$ cat src/rtl/snn_pkg.sv
// rtl/snn_pkg.sv - shared sizing, index-width helper and FSM state type for the SNN readout
//
// Purpose: single source for the readout defaults (N classes, CW counter bits,
// TW tick-counter bits), the class-index width and the readout state enum.
package snn_pkg;

  localparam int SNN_N  = 96;
  localparam int SNN_CW = 8;
  localparam int SNN_TW = 16;

  // Index width for n entries; at least one bit so a single-class build still has a port.
  function automatic int idx_width(input int n);
    return (n > 1) ? $clog2(n) : 1;
  endfunction

  localparam int SNN_IW = idx_width(SNN_N);

  typedef enum logic [1:0] {
    ACCUM = 2'd0,
    SCAN  = 2'd1,
    HOLD  = 2'd2
  } snn_state_e;

endpackage

$ cat src/rtl/snn_spike_counter_bank.sv
// rtl/snn_spike_counter_bank.sv - N saturating per-neuron spike counters with one read port
//
// Purpose: holds one CW-bit saturating counter per neuron.
// Ports:
//   clk, rst      clock, asynchronous active-high reset
//   clr_i         synchronous clear of every counter (wins over increment)
//   inc_en_i      add spikes_i[n] to counter n this cycle
//   spikes_i      one spike bit per neuron
//   rd_idx_i      counter selected for rd_cnt_o
//   rd_cnt_o      value of the selected counter (0 for out-of-range index)
//   sat_hit_o     some spiking neuron is already at full scale (increment would be lost)
module snn_spike_counter_bank
  import snn_pkg::*;
#(
  parameter int N  = SNN_N,
  parameter int CW = SNN_CW,
  localparam int IW = idx_width(N)
) (
  input  logic          clk,
  input  logic          rst,
  input  logic          clr_i,
  input  logic          inc_en_i,
  input  logic [N-1:0]  spikes_i,
  input  logic [IW-1:0] rd_idx_i,
  output logic [CW-1:0] rd_cnt_o,
  output logic          sat_hit_o
);

  logic [CW-1:0] cnt_q [N];
  logic [CW-1:0] cnt_d [N];
  logic [N-1:0]  at_max;

  always_comb begin
    for (int n = 0; n < N; n++) begin
      at_max[n] = (cnt_q[n] == {CW{1'b1}});
      cnt_d[n]  = cnt_q[n];
      if (clr_i) begin
        cnt_d[n] = '0;
      end else if (inc_en_i && spikes_i[n] && !at_max[n]) begin
        cnt_d[n] = cnt_q[n] + 1'b1;
      end
    end
  end

  always_ff @(posedge clk or posedge rst) begin
    if (rst) begin
      for (int n = 0; n < N; n++) cnt_q[n] <= '0;
    end else begin
      for (int n = 0; n < N; n++) cnt_q[n] <= cnt_d[n];
    end
  end

  // Caller qualifies this with an accepted tick.
  assign sat_hit_o = |(spikes_i & at_max);

  assign rd_cnt_o = (int'(rd_idx_i) < N) ? cnt_q[rd_idx_i] : '0;

endmodule

$ cat src/rtl/snn_readout.sv
// rtl/snn_readout.sv - windowed spike-count readout: accumulate, arg-max scan, hold result
//
// Purpose: counts spikes per output neuron over win_len ticks, then scans the
// counters one per cycle and presents the index/count of the highest counter.
// Ports:
//   clk, rst                  clock, asynchronous active-high reset
//   clr                       synchronous soft clear (overrides everything)
//   win_len                   ticks per window, captured on the first tick (0 means 1)
//   tick_valid, spikes_vec    one time-step of spikes; accepted while in_ready=1
//   in_ready                  high in ACCUM
//   result_valid/result_ready result handshake
//   result_class, result_count winner index and its count
//   sat_flag, drop_flag       sticky per-window status
module snn_readout
  import snn_pkg::*;
#(
  parameter int N  = SNN_N,
  parameter int CW = SNN_CW,
  parameter int TW = SNN_TW,
  localparam int IW = idx_width(N)
) (
  input  logic          clk,
  input  logic          rst,
  input  logic          clr,
  input  logic [TW-1:0] win_len,
  input  logic          tick_valid,
  input  logic [N-1:0]  spikes_vec,
  output logic          in_ready,
  output logic          result_valid,
  input  logic          result_ready,
  output logic [IW-1:0] result_class,
  output logic [CW-1:0] result_count,
  output logic          sat_flag,
  output logic          drop_flag
);

  snn_state_e    state_q, state_d;
  logic [TW-1:0] tick_cnt_q, tick_cnt_d;
  logic [TW-1:0] win_q, win_d;
  logic [IW-1:0] idx_q, idx_d;
  logic [IW-1:0] best_idx_q, best_idx_d;
  logic [CW-1:0] best_cnt_q, best_cnt_d;
  logic [IW-1:0] cls_q, cls_d;
  logic [CW-1:0] rcnt_q, rcnt_d;
  logic          valid_q, valid_d;
  logic          sat_q, sat_d;
  logic          drop_q, drop_d;

  logic          accept;
  logic          handshake;
  logic          better;
  logic [TW-1:0] eff_len;
  logic [TW-1:0] tick_nxt;
  logic [CW-1:0] rd_cnt;
  logic          sat_hit;

  assign accept    = (state_q == ACCUM) && tick_valid;
  assign handshake = (state_q == HOLD) && result_ready;
  assign tick_nxt  = tick_cnt_q + 1'b1;
  // The first tick of a window uses the live win_len; later ticks use the captured copy.
  assign eff_len   = (tick_cnt_q != '0)    ? win_q :
                     (win_len == '0)       ? TW'(1) : win_len;
  // Strict compare keeps the lowest index on ties.
  assign better    = (rd_cnt > best_cnt_q);

  snn_spike_counter_bank #(
    .N  (N),
    .CW (CW)
  ) u_bank (
    .clk       (clk),
    .rst       (rst),
    .clr_i     (clr || handshake),
    .inc_en_i  (accept && !clr),
    .spikes_i  (spikes_vec),
    .rd_idx_i  (idx_q),
    .rd_cnt_o  (rd_cnt),
    .sat_hit_o (sat_hit)
  );

  always_comb begin
    state_d    = state_q;
    tick_cnt_d = tick_cnt_q;
    win_d      = win_q;
    idx_d      = idx_q;
    best_idx_d = best_idx_q;
    best_cnt_d = best_cnt_q;
    cls_d      = cls_q;
    rcnt_d     = rcnt_q;
    valid_d    = valid_q;
    sat_d      = sat_q;
    drop_d     = drop_q;

    if (clr) begin
      state_d    = ACCUM;
      tick_cnt_d = '0;
      win_d      = '0;
      idx_d      = '0;
      best_idx_d = '0;
      best_cnt_d = '0;
      cls_d      = '0;
      rcnt_d     = '0;
      valid_d    = 1'b0;
      sat_d      = 1'b0;
      drop_d     = 1'b0;
    end else begin
      unique case (state_q)
        ACCUM: begin
          if (accept) begin
            tick_cnt_d = tick_nxt;
            win_d      = eff_len;
            sat_d      = sat_q | sat_hit;
            if (tick_nxt == eff_len) begin
              state_d    = SCAN;
              idx_d      = '0;
              best_idx_d = '0;
              best_cnt_d = '0;
            end
          end
        end
        SCAN: begin
          drop_d = drop_q | tick_valid;
          if (better) begin
            best_idx_d = idx_q;
            best_cnt_d = rd_cnt;
          end
          if (idx_q == IW'(N - 1)) begin
            // Last counter is folded in directly so the result lands on this edge.
            cls_d   = better ? idx_q  : best_idx_q;
            rcnt_d  = better ? rd_cnt : best_cnt_q;
            valid_d = 1'b1;
            state_d = HOLD;
          end else begin
            idx_d = idx_q + 1'b1;
          end
        end
        HOLD: begin
          if (handshake) begin
            tick_cnt_d = '0;
            sat_d      = 1'b0;
            drop_d     = 1'b0;
            valid_d    = 1'b0;
            state_d    = ACCUM;
          end else begin
            drop_d = drop_q | tick_valid;
          end
        end
        default: state_d = ACCUM;
      endcase
    end
  end

  always_ff @(posedge clk or posedge rst) begin
    if (rst) begin
      state_q    <= ACCUM;
      tick_cnt_q <= '0;
      win_q      <= '0;
      idx_q      <= '0;
      best_idx_q <= '0;
      best_cnt_q <= '0;
      cls_q      <= '0;
      rcnt_q     <= '0;
      valid_q    <= 1'b0;
      sat_q      <= 1'b0;
      drop_q     <= 1'b0;
    end else begin
      state_q    <= state_d;
      tick_cnt_q <= tick_cnt_d;
      win_q      <= win_d;
      idx_q      <= idx_d;
      best_idx_q <= best_idx_d;
      best_cnt_q <= best_cnt_d;
      cls_q      <= cls_d;
      rcnt_q     <= rcnt_d;
      valid_q    <= valid_d;
      sat_q      <= sat_d;
      drop_q     <= drop_d;
    end
  end

  assign in_ready     = (state_q == ACCUM);
  assign result_valid = valid_q;
  assign result_class = cls_q;
  assign result_count = rcnt_q;
  assign sat_flag     = sat_q;
  assign drop_flag    = drop_q;

endmodule
$ cat config.mk
export PLATFORM = ihp-sg13g2
export DESIGN_NAME = snn_readout
export DESIGN_NICKNAME = d
export VERILOG_FILES = /design/src/rtl/snn_pkg.sv /design/src/rtl/snn_spike_counter_bank.sv /design/src/rtl/snn_readout.sv
export SDC_FILE = /design/constraint.sdc
export NUM_CORES = 2
export LEC_CHECK = 0
export BUFFER_PORTS_ARGS = -buffer_cell sg13g2_buf_2
export CAP_MARGIN = 10
export CORE_MARGIN = 20
export CORE_UTILIZATION = 65
export CTS_CLUSTER_DIAMETER = 120
export DETAILED_ROUTE_END_ITERATION = 8
export PLACE_DENSITY = 0.89
export SLEW_MARGIN = 10
export SYNTH_ARGS = -nofsm -noshare
export SYNTH_HDL_FRONTEND = slang
export SYNTH_SLANG_ARGS = --single-unit
$ cat constraint.sdc
create_clock -name clk -period 35.1 [get_ports clk]
set_clock_uncertainty 0.1 [all_clocks]
set_input_delay 5.265 -clock clk [delete_from_list [all_inputs] [get_ports clk]]
set_output_delay 5.265 -clock clk [all_outputs]
set_load 0.01 [all_outputs]
==> Implementation_results.wiki <==
{| class="wikitable"
! Metric !! Value
|-
| Setup TNS || 0 ps
|-
| CORE AREA || 141000 sq um
|-
| Worst path arrival time || slightly above 8000 ps
|-
| Most numerous cell in the Yosys netlist || sg13g2_nor2_1
|-
| Initial standard-cell utilization of the core || around two thirds
|-
| Result of the run || finished, violations left
|-
| Worst vdd rail ir drop || 0.00139 V
|-
| Type of element capturing the critical path || register
|-
| Most instantiated flip-flop cell in the synthesis netlist || sg13g2_dfrbpq_1
|-
| Placer Congestion || 0.557
|-
| Hold WS || 185 ps
|-
| Power per cell area || 23.6 nW/um^2
|-
| Cell class contributing the biggest share of worst-path delay || buffers and inverters
|-
| Worst slew slack as a fraction of its limit || 63.6%
|-
| Residual DRC || 0
|-
| Overall die area || about 170000 sq um
|-
| Power after layout || 2.24 mW
|-
| Height of the die || 417 microns
|-
| Pleak || about 3500 nW
|-
| WS Path Type || input port to register
|-
| Maximum number of pins on one net before global-route repair || 17
|-
| Grt ovf || 0
|-
| Post-cts hold buffer count || 0
|-
| Ys Warns || 1
|-
| Area leader, netlist || sg13g2_dfrbpq_1
|-
| Overall routed net length || 212 mm
|-
| Clock H-tree levels || 4
|-
| CTS tree || built
|-
| Global-route total usage across every layer || 15.4%
|-
| Number of global-route vias before repair || 39994
|-
| Global-route wire length before repair || 311 mm
|-
| Total of max-cap violations || 0
|-
| FF+latch count, synth || 842
|-
| Worst hold path type || register to register
|-
| Average size of a mapped cell || 16.2 sq um
|-
| Synth top area share || 44.6%
|-
| Number of clock buffers inserted by TritonCTS || ~120
|-
| Cell Area, Placed || 89000 sq um
|-
| Buffers on Ports || 135
|-
| Cell types with the highest counts after synthesis || sg13g2_nor2_1 (875), sg13g2_dfrbpq_1 (842), sg13g2_buf_1 (716)
|-
| Fill count || 5920
|-
| Final Setup Violations || 0
|-
| Worst Path Buf+Inv || 9
|-
| Clock insertion delay at the later pin of the skew report || 370 ps
|-
| Final critical delay including setup and external delays || about 8200 ps
|-
| X dimension of the die || around 420 microns
|-
| Ports placed on the boundary || 136
|-
| Max-fanout violation count || 1
|-
| Post-route fraction of the period consumed by the critical path || 23.3%
|-
| Final net count || 5684
|-
| Average wire per cell in the routed design || 38.0 microns
|-
| Via count of the routed design || ~42000
|-
| Number of antenna violations at the first check in global routing || 0
|-
| Antenna diode instance count || 0
|-
| Area Growth Syn to Fin || 2.59%
|-
| DR vias/cell || ~7.6
|-
| Kind of start point of the critical path || input port
|-
| Number of tap cells added at floorplan || 0
|-
| Share of the yosys chip area belonging to registers || between 40 and 50%
|-
| Cell Chain, Critical Path || buf_2 > inv_1 > nor4_2 > buf_1 > buf_1 > buf_1 > buf_1 > buf_1 > buf_1 > buf_1 > nand2_1 > a21oi_1 > nand3_1 > nor2_1 > and2_1 > nand3_1 > xor2_1 > nor2_1
|-
| Total count of hold-check failures in the final report || 0
|-
| Area of the mapped netlist || 92500 sq um
|-
| Summed area of non-filler cells in the final layout || 94900 sq um
|-
| Post CTS Setup Buffer Count || 0
|-
| Peak fanout along the critical path || 8
|-
| Setup repair after global routing missed its margin || false
|-
| CTS resizes || 0
|-
| Number of distinct library cells after synthesis || 38
|-
| Data required time at the worst endpoint || 35230 ps
|-
| DRC violation total after the first TritonRoute iteration || slightly below 4000
|-
| Number of iterations in the first detailed-routing pass || 5
|-
| Max-slew violation total from the final report || 0
|-
| Top cell by count, worst path || sg13g2_buf_1
|-
| Post-CTS clock slew at the launch and capture registers of the worst setup and hold paths || approximately 20 ps
|-
| Proportion of layout cells with a drive suffix above 1 || 5.20%
|-
| Worst Tran Pin Value || 912 ps
|-
| Row Count || 99
|-
| Post-Syn Nets || 5829
|-
| Main area contributors after synthesis || sg13g2_dfrbpq_1 (45%), sg13g2_nor2_1 (6.9%), sg13g2_buf_1 (5.6%), sg13g2_mux4_1 (5.1%), sg13g2_xor2_1 (5.0%)
|-
| Clk sinks || 842
|-
| Final core area utilization || 67.3%
|-
| Library cell contributing the largest single delay on the critical path || sg13g2_nor4_2
|-
| Failing checks || fanout limit
|-
| Timing-limited maximum frequency || between 100 and 150 MHz
|-
| Mapped Cells || 5712
|-
| Maximum count of clock buffers along a single path || 3
|-
| HPWL Detailed || approximately 160 mm
|-
| Slowest Stage Delay on Critical Path || 310 ps
|-
| Clock root buffer master || sg13g2_buf_16
|-
| Number of nets still failing antenna checks after routing || 0
|}
==> metrics by stage <==
| stage | setup WS, ps | cells |
|---|---|---|
| after floorplan | 15420 | 5712 |
| after global placement | 26900 | 5442 |
| after detailed placement | 26800 | 5442 |
| after CTS | 27120 | 5573 |
| after global routing | 26860 | 5573 |
| final | 26910 | 5573 |
==> worst paths after layout <==
path | startpoint | end | slack, ps | depth (start not counted)
min in group asynchronous | rst | u_bank.cnt_q[685] | 5290 | 3
max reg2reg | idx_q[2] | best_idx_q[3] | 30170 | 21
max | tick_valid | u_bank.cnt_q[126] | 26910 | 18
min reg2reg | result_count[0] | result_count[0] | 180 | 2
max in group asynchronous | rst | best_idx_q[3] | 27690 | 11
min | result_count[0] | result_count[0] | 180 | 2
==> registers in the layout, indices dropped and copies added (netlist names) <==
signal,flops
best_idx_q,7
result_valid,1
win_q,16
state_q,2
sat_flag,1
idx_q,7
tick_cnt_q,16
result_class,7
u_bank.cnt_q,768
best_cnt_q,8
drop_flag,1
result_count,8
==> placed cells by master (no fill, tap or decap), drive strengths merged, types with 16 or more instances in the layout <==
cell    count
a21oi     272
mux2      180
nor2      879
inv       224
xor2      317
a21o       23
nand3     418
or2        16
dfrbpq    842
a22oi      58
and2       73
nand4     184
xnor2     315
and3       56
nand2     393
nor4       34
a221oi     41
mux4      124
nor2b      59
nor3       98
o21ai     155
nand2b     48
buf       723
==> tightest hold or removal path, delay by kind of cell, from the launching register on <==
| family | cells | cell delay, ps |
|---|---|---|
| simple gates | 1 | 40 |
| flops | 1 | 170 |
| compound gates | 1 | 40 |
==> cell families (layout without fill, tap and decap cells) <==
| group | after synthesis | after routing | synth area share [%] |
|---|---|---|---|
| xor+xnor | 632 | 632 | 9.92 |
| mux | 304 | 304 | 8.64 |
| flops | 842 | 842 | 44.6 |
| simple gates | 2299 | 2299 | 21.0 |
| compound gates | 549 | 549 | 5.86 |
| buf+inv | 1086 | 947 | 10.0 |
==> area by class of cell <==
type	instances	area [sq um]	share of cell area, %
Clock buffer	129	5850	6.17
Timing Repair Buffer	594	4560	4.80
Clock inverter	2	18.1	0.0191
Multi-Input combinational cell	3784	42000	44.3
Sequential cell	842	41200	43.5
Inverter	222	1220	1.28
==> metal layers <==
metal	routed length, microns	share of wire [%]	vias up	track usage, %
Metal1	-	-	19266	-
Metal2	95100	45	19901	36.3
Metal5	1980	0.94	-	0.366
Metal4	25900	12	147	3.30
Metal3	88500	42	3011	23.0
==> power by group <==
part,total (mW),switching [mW],internal (mW)
combinational,0.0982,0.0620,0.0357
sequential,1.32,0.00656,1.31
clock,0.825,0.289,0.533
total,2.24,0.358,1.88
(Power assumes the default switching activity.)
